===== src/rtl/k2_pkg.sv =====
// k2_pkg: shared types and defaults for the K2 branch sequencer
package k2_pkg;
    typedef enum logic {PH_S0, PH_S1} k2_phase_t;
    localparam int K2_PC_W_DEF    = 4;
    localparam int K2_COUNT_W_DEF = 8;
endpackage


===== src/rtl/k2_sat_counter.sv =====
// k2_sat_counter: saturating up-counter with hold and sync active-low reset
module k2_sat_counter #(
    parameter int WIDTH = 8
) (
    input  logic             clk,
    input  logic             reset_n,
    input  logic             inc,
    input  logic             hold,
    output logic [WIDTH-1:0] count
);
    logic [WIDTH-1:0] count_q, count_d;
    always_comb count_d = (!hold && inc && count_q != '1) ? count_q + 1'b1 : count_q;
    always_ff @(posedge clk) count_q <= !reset_n ? '0 : count_d;
    assign count = count_q;
endmodule


===== src/rtl/k2_branch_sequencer.sv =====
// k2_branch_sequencer: flag register, two-phase FSM and PC redirected by jcf
module k2_branch_sequencer
    import k2_pkg::*;
#(
    parameter int PC_W    = K2_PC_W_DEF,
    parameter int COUNT_W = K2_COUNT_W_DEF
) (
    input  logic               clk,
    input  logic               reset_n,
    input  logic               stall,
    input  logic               instr_j,
    input  logic               instr_c,
    input  logic [PC_W-1:0]    imm,
    input  logic               flag_we,
    input  logic               zf_in,
    input  logic               cf_in,
    input  logic               jcf,
    output logic               zf,
    output logic               cf,
    output logic               s_reg,
    output logic [PC_W-1:0]    pc,
    output logic               taken,
    output logic               halted,
    output logic [COUNT_W-1:0] jump_count
);
    k2_phase_t       phase_q, phase_d;
    logic [PC_W-1:0] pc_q, pc_d;
    logic            zf_q, zf_d, cf_q, cf_d, taken_q, taken_d, halted_q, halted_d;
    logic            hold, jump, enter_s1, advance;
    always_comb begin
        hold     = stall || halted_q;
        jump     = !hold && phase_q == PH_S0 && jcf;
        enter_s1 = !hold && phase_q == PH_S0 && !jcf && instr_j && instr_c;
        advance  = !hold && !jump && !enter_s1;
        pc_d     = jump ? imm : advance ? pc_q + 1'b1 : pc_q;
        phase_d  = hold ? phase_q : enter_s1 ? PH_S1 : PH_S0;
        zf_d     = (!hold && flag_we) ? zf_in : zf_q;
        cf_d     = (!hold && flag_we) ? cf_in : cf_q;
        taken_d  = jump;
        halted_d = halted_q || (jump && imm == pc_q);
    end
    always_ff @(posedge clk) begin
        if (!reset_n) begin
            phase_q  <= PH_S0;
            pc_q     <= '0;
            zf_q     <= 1'b0;
            cf_q     <= 1'b0;
            taken_q  <= 1'b0;
            halted_q <= 1'b0;
        end else begin
            phase_q  <= phase_d;
            pc_q     <= pc_d;
            zf_q     <= zf_d;
            cf_q     <= cf_d;
            taken_q  <= taken_d;
            halted_q <= halted_d;
        end
    end
    k2_sat_counter #(.WIDTH(COUNT_W)) u_cnt (
        .clk    (clk),
        .reset_n(reset_n),
        .inc    (jump),
        .hold   (hold),
        .count  (jump_count)
    );
    assign zf     = zf_q;
    assign cf     = cf_q;
    assign s_reg  = (phase_q == PH_S1);
    assign pc     = pc_q;
    assign taken  = taken_q;
    assign halted = halted_q;
endmodule

===== config.mk =====
export PLATFORM = asap7
export DESIGN_NAME = k2_branch_sequencer
export DESIGN_NICKNAME = d
export VERILOG_FILES = /design/src/rtl/k2_pkg.sv /design/src/rtl/k2_sat_counter.sv /design/src/rtl/k2_branch_sequencer.sv
export SDC_FILE = /design/constraint.sdc
export NUM_CORES = 1
export LEC_CHECK = 0
export ABC_AREA = 1
export BUFFER_PORTS_ARGS = -buffer_cell BUFx4_ASAP7_75t_R
export CAP_MARGIN = 20
export CORE_MARGIN = 1
export CORE_UTILIZATION = 48
export CORNER = BC
export CTS_CLUSTER_DIAMETER = 40
export DETAILED_ROUTE_END_ITERATION = 8
export PLACE_DENSITY = 0.77
export SLEW_MARGIN = 30
export SYNTH_ARGS = -nofsm -noshare
export SYNTH_HDL_FRONTEND = slang
export SYNTH_SLANG_ARGS = --single-unit
export TNS_END_PERCENT = 30

===== constraint.sdc =====
# times in ps, capacitances in fF
create_clock -name clk -period 160 [get_ports clk]
set_clock_uncertainty 5 [all_clocks]
set_input_delay 32 -clock clk [delete_from_list [all_inputs] [get_ports clk]]
set_output_delay 32 -clock clk [all_outputs]
set_load 0.5 [all_outputs]

# Yosys cells after proc, flatten, opt, wreduce, memory -nomap -nowiden
# Cells that the tools add are included.
word_totals:
  regBits: 17
  in_bits: 13
  output_inout_bits: 17
  wordCells: 33
classes:
  add_sub_neg: 2
  eq_ne: 2
  n_mux: 3
  n_bitwise: 1
  n_reduce_logical: 18
ops:
  columns: ["operator", "n"]
  rows:
  - ["1-bit logical AND", 11]
  - ["8-bit by 1-bit adder with 8-bit output (second input constant)", 1]
  - ["4-bit 2-to-1 mux", 2]
  - ["8-bit != test (second input constant)", 1]
  - ["4-bit by 1-bit adder with 4-bit output (second input constant)", 1]
  - ["4-bit == test", 1]
  - ["1-bit zero test", 4]
  - ["1-bit logical OR", 2]
  - ["2-bit nonzero test", 1]
  - ["1-bit 2-to-1 mux", 1]
  - ["1-bit NOT", 1]

# Logic depth before layout (Yosys ltp)
# Gate-level depths: netlist of run 1.
depth:
  ltp_word: 10
  depth_mapped: 8
  ltp_nobuf: 8

# By module
# From an unflattened synthesis of run 1, not the netlist that was laid out.
hier_totals:
  hier_cells: 139
  hier_area_um2: 16.782
modules_own_cells:
  columns: ["module", "n_inst", "cells_each", "area_each_um2", "seq_area_each_um2"]
  rows:
  - ["k2_branch_sequencer", 1, 73, 8.938, 2.624]
  - ["k2_sat_counter", 1, 66, 7.844, 2.333]

# Worst setup path before layout of run 1
# OpenSTA, ideal clock, no wires.
synth_path:
  path_kind: "register to register"
  start: "reg u_cnt.count_q[1], in the netlist u_cnt.count[1]"
  end: "reg u_cnt.count_q[5], in the netlist u_cnt.count[5]"
  setup_ps: 13.3
  arrival_time_ps: 140.2
  required_ps: 141.7
  slack_ps: 1.5
  stages_incl_launch_ff: 7
  n_path_buf: 0
  period_less_slack_ps: 158.5
  cell_sequence: "DFFHQNx1 -> NOR2x2 -> NAND2x2 -> INVx4 -> AOI21x1 -> OAI21x1 -> AOI21x1"
synth_via:
  elab_chain_len: 2
  word_cells_on_any_way: 3
  cone_classes: "add/sub: 1; eq/ne: 1; reduce/logical: 1"
synth_rtl:
  columns: ["element", "line_no", "text"]
  rows:
  - ["start: declaration", "k2_sat_counter.sv:11", "logic [WIDTH-1:0] count_q, count_d;"]
  - ["start signal: assignment", "k2_sat_counter.sv:13", "always_ff @(posedge clk) count_q <= !reset_n ? '0 : count_d;"]
  - ["branches (longest 2 deep; another with 8-bit by 1-bit adder with 8-bit output)", null, null]
# Several ways; the timed one is not identified.
# A chain may end at the register's enable or synchronous reset.

# Worst setup path after layout of run 1
layout_path:
  start: "reg pc_q[0], in the netlist pc[0]"
  end: "out pc[0]"
layout_lines:
  columns: ["element", "line_no", "text"]
  rows:
  - ["start: declaration", "k2_branch_sequencer.sv:27", "logic [PC_W-1:0] pc_q, pc_d;"]
  - ["start signal: assignment", "k2_branch_sequencer.sv:52", "pc_q <= pc_d;"]
  - ["end: declaration", "k2_branch_sequencer.sv:21", "output logic [PC_W-1:0] pc,"]
# No word-level cell between the ends.

==> results of run 1 <==
[power by group]
| part | internal (mW) | total, mW | switching (mW) |
|---|---|---|---|
| combinational | 0.0547 | 0.100 | 0.0454 |
| clock | 0.0334 | 0.0849 | 0.0515 |
| sequential | 0.168 | 0.173 | 0.00487 |
[worst reg2reg max path, stage delays in order, from the launching register on]
cell,delay [ps]
DFFHQNx1,42
BUFx3,16
NOR2x2,12
NAND2x2,18
INVx4,7
AOI21x1,25
OAI21x1,15
AOI21x1,9
[cell families (layout without fill, tap and decap cells)]
logic type / after synthesis / count (layout) / share of synthesized area [%]
compound gates: 27 / 27 / 21.0
flops: 17 / 17 / 31.8
simple gates: 51 / 51 / 32.6
buf+inv: 25 / 80 / 8.42
xor+xnor: 6 / 6 / 6.17
[area by class of cell]
class | count | area (µm²) | area share (%)
sequential | 17 | 4.96 | 22.3
clock buffer | 4 | 0.292 | 1.31
tap | 40 | 1.17 | 5.24
inverter | 23 | 1.22 | 5.50
multi-input combinational | 84 | 9.32 | 41.8
timing repair buffer | 53 | 5.32 | 23.9
[stage by stage]
stage / setup TNS [ps] / utilization, % / total power, mW / setup slack, ps
finish: 0 / 72.8 / 0.358 / 4.21
global route: -3.96 / 72.8 / 0.368 / -1.34
CTS: 0 / 70.8 / 0.358 / 1.29
detailed placement: 0 / 69.1 / 0.275 / 0.274
global placement: 0 / 69.1 / 0.274 / 1.70
floorplan: 0 / - / 0.235 / 1.52
[synth_stat cells, drive strengths merged]
cell type,number,area share [%]
INV,23,7.5
NAND2,20,12
NOR2,18,10
DFFHQN,17,32
OAI21,10,7.5
AOI21,9,6.7
AND2,5,2.8
XOR2,4,4.1
AOI211,3,3.4
NAND3,3,3.1
OA211,3,2.2
AO21,2,1.1
BUF,2,0.94
NOR3,2,2.1
OR4,2,1.3
XNOR2,2,2.1
AND3,1,0.56
[layer usage]
metal / GRT usage (%) / share of wire, %
M5: 4.04 / 7.4
M4: 2.12 / 7.0
M3: 14.1 / 52
M2: 12.0 / 33
M6: 0 / 0
M7: 0 / 0
[what timing repair did]
| action | CTS | global route |
|---|---|---|
| pin swaps | 0 | 4 |
| gates resized for setup | 2 | 4 |
| hold buffers | 0 | 0 |
| setup endpoints to repair | 3 | 9 |
| setup buffers | 2 | 5 |
[path summary, 6_finish.rpt]
kind / to / slack, ps / cells after the start
worst min register to register: u_cnt.count[7]$_SDFFE_PN0P_ / 38 / 1
worst max-delay path: pc[0] / 4 / 3
worst min-delay path: pc[3]$_SDFFE_PN0P_ / 13 / 3
worst max register to register: u_cnt.count[5]$_SDFFE_PN0P_ / 5 / 7
==> flow_summary_export.csv, run 1 <==
group,metric,value,unit
cells_and_area,layout_commonest_cell,"BUFx4",
sta,rsz0062_at_grt,"yes",
route,routed-wl-m3,155,µm
route,vias,1187,
logic_synthesis,synth_nets,139,
worst_setup_path,cp.arrival,119,ps
worst_setup_path,cpLargestDelayFamily,"buffers and inverters",
worst_setup_path,crit_path_max_incr_delay,43,ps
route,ant_nets,0,
outcome,status,"complete, no violations",
logic_synthesis,synth-seq-area-share,31.8,%
worst_hold_path,hold_start,"imm[3]",
route,route.detailed.drc,0,
route,vias_per_cell,5.37,
sta,finalSetupViolCount,0,
worst_setup_path,path_cells,"INVx1 > BUFx3 > BUFx4",
route,wl_per_cell,1.35,µm
sta,max_slew_margin,84.9,%
grt,grt_pass1_vias,1226,
die,fp.coreArea,30.6,µm²
die,num_rows,20,
worst_setup_path,cp_max_fo,2,
cells_and_area,largest_reg_flops,8,
pwr,leakage,14.9,nW
placement,place.gp.congestion,0.509,
worst_setup_path,rr_startpoint,"u_cnt.count[0]$_SDFFE_PN0P_",
placement,dp.cells,210,
cells_and_area,area_growth,42.9,%
die,die_h,7.70,µm
sta,hold_slack,13.1,ps
placement,port_buffers,29,
sta,hold_viol,0,
worst_hold_path,worstHoldPathType,"in2reg",
cts,clockRootBuffer,"BUFx2",
grt,grt_pass1_wl,492,µm
worst_setup_path,cpMaxStageDelayCell,"DFFHQNx1",
cells_and_area,drive_gt1_share,47.5,%
grt,grt_max_degree,11,
cts,htree_levels,1,
cts,cts_tree,"built",
worst_setup_path,startpoint_type,"flop",
die,start_util,50.9,%
cells_and_area,fin_nets,195,
cells_and_area,diodes,0,
cts,cts.sinks,17,
sta,drv_slew,0,
route,dr_wl_m4,21,µm
sta,period_needed,156,ps
cts,cts_made_buffers,3,
logic_synthesis,synth_cell_types,21,
worst_setup_path,crit_path_end_kind,"primary output",
worst_setup_path,critPathBufInv,3,
worst_setup_path,critical_path_class,"reg2out",
logic_synthesis,ys_seq_elements,17,
route,wl,298,µm
sta,post-route-period-util,97.4,%
cells_and_area,finalNonFillerCells,221,
cts,clk_latency,33,ps
route,drtPass1Iterations,2,
cells_and_area,n_fill_cell,173,
logic_synthesis,ys_warn_count,1,
route,drt_iter0_markers,4,
cts,path_clk_slew,22,ps
die,pin_count,30,
logic_synthesis,syn_inst,126,
pwr,power_density,16100,nW/µm²
cts,clk_path_buf_depth,2,
placement,placed_area,21.2,µm²
die,die_x,7.70,µm
placement,hpwl,244,µm
logic_synthesis,syn-cell-area,15.6,µm²
route,drt-m2-wl,98,µm
worst_setup_path,startpoint,"pc[0]$_SDFFE_PN0P_",
pwr,irDropWorstVdd,0.00800,V
sta,fmax,6.42,GHz
worst_setup_path,worst_ep_required_time,123,ps
sta,worst_pin_slew,48.2,ps
grt,overflow,0,
cells_and_area,layout_common_cells,"27 x BUFx4, 20 x BUFx3, 17 x NOR2x1, 17 x NAND2x1, 17 x DFFHQNx1",
logic_synthesis,synth.avg_cell_area,0.124,µm²
cells_and_area,finish.instance_area,22.3,µm²
grt,grt_use_total,6.64,%
die,dieArea,59.3,µm²
run,drv_cap,0,
No activity file was read; power rests on OpenSTA's default activity.
==> inputs of run 2 (changes only) <==
--- a/config.mk
+++ b/config.mk
@@ -9,7 +9,7 @@
 export BUFFER_PORTS_ARGS = -buffer_cell BUFx4_ASAP7_75t_R
 export CAP_MARGIN = 20
 export CORE_MARGIN = 1
-export CORE_UTILIZATION = 48
+export CORE_UTILIZATION = 49
 export CORNER = BC
 export CTS_CLUSTER_DIAMETER = 40
 export DETAILED_ROUTE_END_ITERATION = 8
@@ -17,5 +17,7 @@
 export SLEW_MARGIN = 30
 export SYNTH_ARGS = -nofsm -noshare
 export SYNTH_HDL_FRONTEND = slang
+export SYNTH_HIERARCHICAL = 1
+export SYNTH_MINIMUM_KEEP_SIZE = 0
 export SYNTH_SLANG_ARGS = --single-unit
 export TNS_END_PERCENT = 30
==> run 2 against run 1 <==
Compared with the run above:
- sequential cell count is the same
- worst hold slack gained 3.0 ps
- register-to-register slack is essentially flat
- non-clock buffer count fell by 8
- final area grew 3.3%
- combinational power hardly changed
- setup slack worse by 0.58 ps
- clock-buffer cell count stayed put
- critical endpoint is now halted
- largest cell class unchanged
==> flow_summary_export.csv, run 2 <==
group,metric,value,unit
pwr,irDropWorstVdd,0.00870,V
pwr,p_seq_share,43.8,%
placement,hpwl,237,µm
placement,port_buffers,29,
route,drtPass1Iterations,2,
worst_setup_path,critical_path_class,"reg2out",
cells_and_area,finalNonFillerCells,228,
cts,path_clk_slew,22,ps
worst_setup_path,cp.depth,3,
logic_synthesis,synth_commonest_cells,"26 x INVx1, 20 x NAND2x1, 17 x DFFHQNx1, 16 x NOR2x1",
route,vias,1194,
pwr,leakage,15.3,nW
worst_setup_path,cpLargestDelayFamily,"flip-flops",
cells_and_area,n_fill_cell,170,
cells_and_area,finish.instance_area,23.0,µm²
pwr,finalPower,398,µW
die,fp.coreArea,32.8,µm²
die,start_util,51.2,%
route,route.detailed.drc,0,
die,pin_count,30,
logic_synthesis,synth_cell_types,22,
sta,finalSetupTns,0,ps
cells_and_area,area_growth,37.1,%
placement,placed_area,21.9,µm²
cts,clk_latency,33,ps
grt,overflow,0,
logic_synthesis,syn_inst,139,
cells_and_area,layout_common_cells,"27 x BUFx4, 19 x NAND2x1, 17 x INVx1, 16 x NOR2x1",
die,dieArea,61.7,µm²
cells_and_area,final_core_util,70.2,%
logic_synthesis,yosysTopAreaCell,"DFFHQNx1",
pwr,p_sw_share,28.0,%
worst_setup_path,cp.arrival,119,ps
cts,cts.sinks,17,
cells_and_area,largest_reg_flops,8,
die,num_rows,21,
route,wl_per_cell,1.21,µm
route,vias_per_cell,5.24,
placement,place.gp.congestion,0.503,
sta,drv_slew,0,
logic_synthesis,synth.top_cell.area_share,29.5,%
pwr,p_int,287,µW
sta,fmax,6.39,GHz
sta,rsz0062_at_grt,"yes",
logic_synthesis,ys_warn_count,33,
placement,dp.cells,219,
run,drv_cap,0,
route,routed-wl-m3,130,µm
sta,post-route-period-util,97.7,%
placement,dp_slack,-6.96,ps
worst_setup_path,startpoint_type,"flop",
sta,finalSetupViolCount,0,
cells_and_area,drive_gt1_share,45.7,%
pwr,p_switching,112,µW
logic_synthesis,synth-main-ff-cell,"DFFHQNx1",
cells_and_area,fin_nets,200,
cells_and_area,diodes,0,
worst_setup_path,cpMaxStageDelayCell,"DFFHQNx2",
route,ant_nets,0,
sta,hold_viol,0,
worst_hold_path,hold_depth,3,
worst_setup_path,crit_path_end_kind,"primary output",
grt,grt_pass1_wl,485,µm
logic_synthesis,ys_seq_elements,17,
route,drt_iter0_markers,3,
pwr,power.share.clock,30.6,%
worst_hold_path,worstHoldPathType,"in2reg",
grt,grt_max_degree,12,
die,die_x,7.85,µm
sta,worst_pin_slew,69.1,ps
route,drt-m2-wl,104,µm
worst_setup_path,cp_max_fo,3,
pwr,power_density,17300,nW/µm²
route,dr_wl_m4,26,µm
worst_setup_path,path_cells,"BUFx6f > INVx4 > BUFx4f",
outcome,status,"complete, no violations",
sta,hold_slack,16.2,ps
cts,cts_made_buffers,3,
grt,grt_pass1_vias,1244,
cells_and_area,layout_commonest_cell,"BUFx4",
logic_synthesis,async_flop_share,0,%
logic_synthesis,syn-cell-area,16.8,µm²
logic_synthesis,synth_nets,152,
die,die_h,7.85,µm
cts,cts_hold_buf,0,
logic_synthesis,synth-seq-area-share,29.5,%
worst_setup_path,worst_ep_required_time,123,ps
cts,htree_levels,1,
worst_setup_path,r2r_cells,7,
logic_synthesis,synth.avg_cell_area,0.121,µm²
cts,clk_path_buf_depth,2,
cts,cts_tree,"built",
logic_synthesis,yosysMostFrequentCell,"INVx1",
worst_setup_path,critPathBufInv,3,
logic_synthesis,yosys-top-cells-area,"DFFHQNx1 30%, NAND2x1 10%, NOR2x1 8.3%",
worst_setup_path,crit_path_max_incr_delay,52,ps
sta,period_needed,156,ps
route,wl,277,µm
sta,setup_ws,3.63,ps
cts,clockRootBuffer,"BUFx2",
pwr,comb_power_share,25.7,%
sta,max_slew_margin,78.4,%
grt,grt_use_total,6.14,%
==> run 2: cell types whose count changed after synthesis, sizes merged, moves of 2 or more <==
| cell | previous run | this run |
|---|---|---|
| OA21 | 0 | 2 |
| XNOR2 | 2 | 4 |
| AND2 | 5 | 2 |
| INV | 23 | 29 |
| OA211 | 3 | 0 |
| NOR2 | 18 | 22 |
| AND3 | 1 | 3 |
| OR4 | 2 | 0 |
| NAND2 | 20 | 24 |
==> run 2: area by class of cell <==
| cell class | count | area (µm²) | area share [%] |
|---|---|---|---|
| Clock buffer | 4 | 0.452 | 1.96 |
| Inverter | 29 | 1.50 | 6.53 |
| Multi-Input combinational cell | 91 | 10.4 | 45.2 |
| Sequential cell | 17 | 4.99 | 21.7 |
| Tap cell | 42 | 1.22 | 5.32 |
| Timing Repair Buffer | 45 | 4.45 | 19.3 |
==> run 2: worst paths after layout <==
kind / endpoint / slack, ps / startpoint
setup / recovery: halted / 4 / halted$_SDFF_PN0_
hold / removal: pc[0]$_SDFFE_PN0P_ / 16 / imm[0]
setup reg to reg: u_cnt/count[6]$_SDFFE_PN0P_ / 5 / halted$_SDFF_PN0_
hold reg to reg: zf$_SDFFE_PN0P_ / 42 / zf$_SDFFE_PN0P_
==> run 2: logic make-up (layout without fill, tap and decap cells) <==
logic type,after synthesis,after routing,synth area share (%)
flops,17,17,29.5
compound gates,29,29,20.7
simple gates,55,55,34.2
xor+xnor,7,7,6.69
buf+inv,31,78,8.86
==> run 2: worst min-delay path: cells and delay by family <==
kind,cells,cell delay (ps)
and+or+nand+nor,1,7
buffers and inverters,1,16
AOI/OAI and AO/OA,1,12
==> run 2: repair_timing <==
action	CTS	global route
cloned	0	0
pin swaps	0	5
endpoints found under the setup margin	6	11
gates resized for setup	5	8
setup buffers	2	3
==> run 2: routing by layer <==
layer / up-vias / global-route usage, % / share of wire (%)
M1: 519 / - / -
M6: 0 / 0 / 0
M2: 606 / 12.5 / 38
M4: 17 / 1.74 / 9.4
M5: 0 / 2.95 / 5.8
M3: 52 / 12.8 / 47
M7: - / 0 / 0
==> run 2: power groups by stage <==
stage	logic (mW)	clock network (mW)	registers [mW]
floorplan	0.0646	0	0.182
global placement	0.0986	0	0.181
detailed placement	0.0999	0	0.181
CTS	0.101	0.124	0.174
global route	0.107	0.126	0.175
finish	0.102	0.122	0.174
==> inputs of run 3 (changes only) <==
--- a/config.mk
+++ b/config.mk
@@ -13,6 +13,7 @@
 export CORNER = BC
 export CTS_CLUSTER_DIAMETER = 40
 export DETAILED_ROUTE_END_ITERATION = 8
+export MAX_ROUTING_LAYER = M5
 export PLACE_DENSITY = 0.77
 export SLEW_MARGIN = 30
 export SYNTH_ARGS = -nofsm -noshare
==> run 3 against run 2 <==
Compared with the run above:
- die area did not move
- worst hold slack is essentially flat
- via count fell by 0.75%
- clock-buffer cell count stayed put
- core utilization rose by 0.45 points
- sequential share of layout area decreased by 0.20 points
- wire length up 3.2%
- maximum frequency is 0.60% lower
- register-to-register slack hardly changed
==> flow_summary_export.csv, run 3 (same netlist as run 2, synthesis figures left out) <==
group,metric,value,unit
worst_setup_path,crit_path_end_kind,"primary output",
worst_setup_path,r2r_end,"u_cnt/count[1]$_SDFFE_PN0P_",
placement,hpwl,237,µm
grt,grt_use_total,8.08,%
die,fp.coreArea,32.8,µm²
sta,worst_pin_slew,69.5,ps
grt,grt_max_degree,12,
run,drv_cap,0,
route,drtPass1Iterations,2,
sta,hold_slack,16.2,ps
sta,period_needed,157,ps
worst_setup_path,critPathBufInv,3,
worst_setup_path,crit_path_max_incr_delay,44,ps
sta,finalSetupViolCount,0,
route,routed-wl-m3,137,µm
worst_setup_path,cpMaxStageDelayCell,"DFFHQNx1",
route,drt-m2-wl,116,µm
worst_setup_path,critical_path_class,"reg2out",
sta,rsz0062_at_grt,"yes",
route,vias_per_cell,5.17,
route,vias,1185,
route,dr_wl_m4,19,µm
cts,cts.sinks,17,
route,drt_iter0_markers,5,
grt,overflow,0,
route,dr.max_layer_used,"M5",
sta,max_slew_margin,78.3,%
route,wl,286,µm
cts,cts_made_buffers,3,
die,start_util,51.2,%
sta,post-route-period-util,98.3,%
cells_and_area,layout_common_cells,"25 x BUFx4, 19 x NAND2x1, 18 x INVx1, 16 x NOR2x1, 16 x DFFHQNx1",
route,route.detailed.drc,0,
cts,cts_hold_buf,0,
worst_setup_path,cpLargestDelayFamily,"flip-flops",
worst_setup_path,endpoint,"jump_count[4]",
route,wl_per_cell,1.25,µm
cells_and_area,fin_nets,201,
sta,fmax,6.36,GHz
sta,drv_slew,0,
pwr,irDropWorstVdd,0.00881,V
cts,cts_tree,"built",
grt,grt_pass1_wl,487,µm
cts,clockRootBuffer,"BUFx2",
worst_setup_path,cp.depth,3,
cts,path_clk_slew,24,ps
worst_setup_path,worst_ep_required_time,123,ps
die,pin_count,30,
placement,place.gp.congestion,0.559,
pwr,power_density,17300,nW/µm²
die,num_rows,21,
cts,clk_latency,33,ps
cells_and_area,final_core_util,70.7,%
sta,hold_viol,0,
worst_setup_path,rr_startpoint,"halted$_SDFF_PN0_",
placement,port_buffers,29,
die,die_h,7.85,µm
outcome,status,"complete, no violations",
worst_setup_path,cp.arrival,120,ps
cells_and_area,diodes,0,
worst_setup_path,startpoint,"u_cnt/count[4]$_SDFFE_PN0P_",
pwr,leakage,15.6,nW
die,dieArea,61.7,µm²
cells_and_area,layout_commonest_cell,"BUFx4",
worst_setup_path,path_cells,"BUFx3 > INVx3 > BUFx4",
cts,clk_path_buf_depth,2,
worst_setup_path,r2r_cells,7,
route,ant_nets,0,
cts,htree_levels,1,
cells_and_area,area_growth,38.0,%
worst_setup_path,startpoint_type,"flop",
grt,grt_pass1_vias,1220,
cells_and_area,drive_gt1_share,44.9,%
die,die_x,7.85,µm
cells_and_area,largest_reg_flops,8,
worst_hold_path,worstHoldPathType,"in2reg",
worst_setup_path,r2r_setup_slack,5,ps
worst_setup_path,cp_max_fo,3,
## run 3: final cells by class
cell class                      instances  area, µm²
Fill cell                             181       9.61
Inverter                               29       1.49
Timing Repair Buffer                   46       4.62
Sequential cell                        17       4.97
Tap cell                               42       1.22
Multi-Input combinational cell         91       10.4
Clock buffer                            4      0.452
## run 3: power breakdown
group          leakage [nW]  switching, mW  internal, mW  total [mW]
combinational          12.4         0.0516        0.0522       0.104
clock                 0.359         0.0542        0.0675       0.122
sequential             2.83        0.00620         0.168       0.174
## run 3: repair_timing
| action | in CTS | in global routing |
|---|---|---|
| gates resized for setup | 5 | 8 |
| pin swaps | 0 | 6 |
| setup buffers | 2 | 4 |
| setup endpoints to repair | 6 | 14 |
## run 3: worst min path at each step
stage	from	end	cells past startpoint
after floorplan	imm[0]	pc[0]$_SDFFE_PN0P_	2
after global placement	zf$_SDFFE_PN0P_	zf$_SDFFE_PN0P_	2
after detailed placement	zf$_SDFFE_PN0P_	zf$_SDFFE_PN0P_	2
after CTS	imm[0]	pc[0]$_SDFFE_PN0P_	3
after global routing	imm[2]	pc[2]$_SDFFE_PN0P_	3
final	imm[0]	pc[0]$_SDFFE_PN0P_	3
## run 3: layer usage
| metal | global-route usage (%) | up-vias |
|---|---|---|
| M1 | - | 521 |
| M2 | 13.2 | 598 |
| M3 | 12.9 | 48 |
| M4 | 1.46 | 18 |
| M5 | 2.59 | 0 |
| M6 | - | 0 |
| M7 | - | - |
## run 3: stage by stage
| step | cells | area, µm² | power [mW] | worst slack, ps | TNS (ps) |
|---|---|---|---|---|---|
| 2_1_floorplan | 139 | 16.9 | 0.246 | -13.4 | -74.8 |
| 5_1_grt | 229 | 23.2 | 0.410 | -1.88 | -2.19 |
| 4_1_cts | 225 | 22.6 | 0.400 | 0.0690 | 0 |
| 3_5_place_dp | 219 | 21.9 | 0.281 | -5.96 | -24.4 |
| 6_report | 229 | 23.2 | 0.400 | 2.68 | 0 |
| 3_3_place_gp | 219 | 21.9 | 0.279 | -4.40 | -16.7 |
## run 3: worst reg2reg max path, delay by kind of cell, from the launching register on
family | cells | stage delay (ps)
buf+inv | 1 | 8
compound gates | 2 | 22
flops | 1 | 52
simple gates | 4 | 59
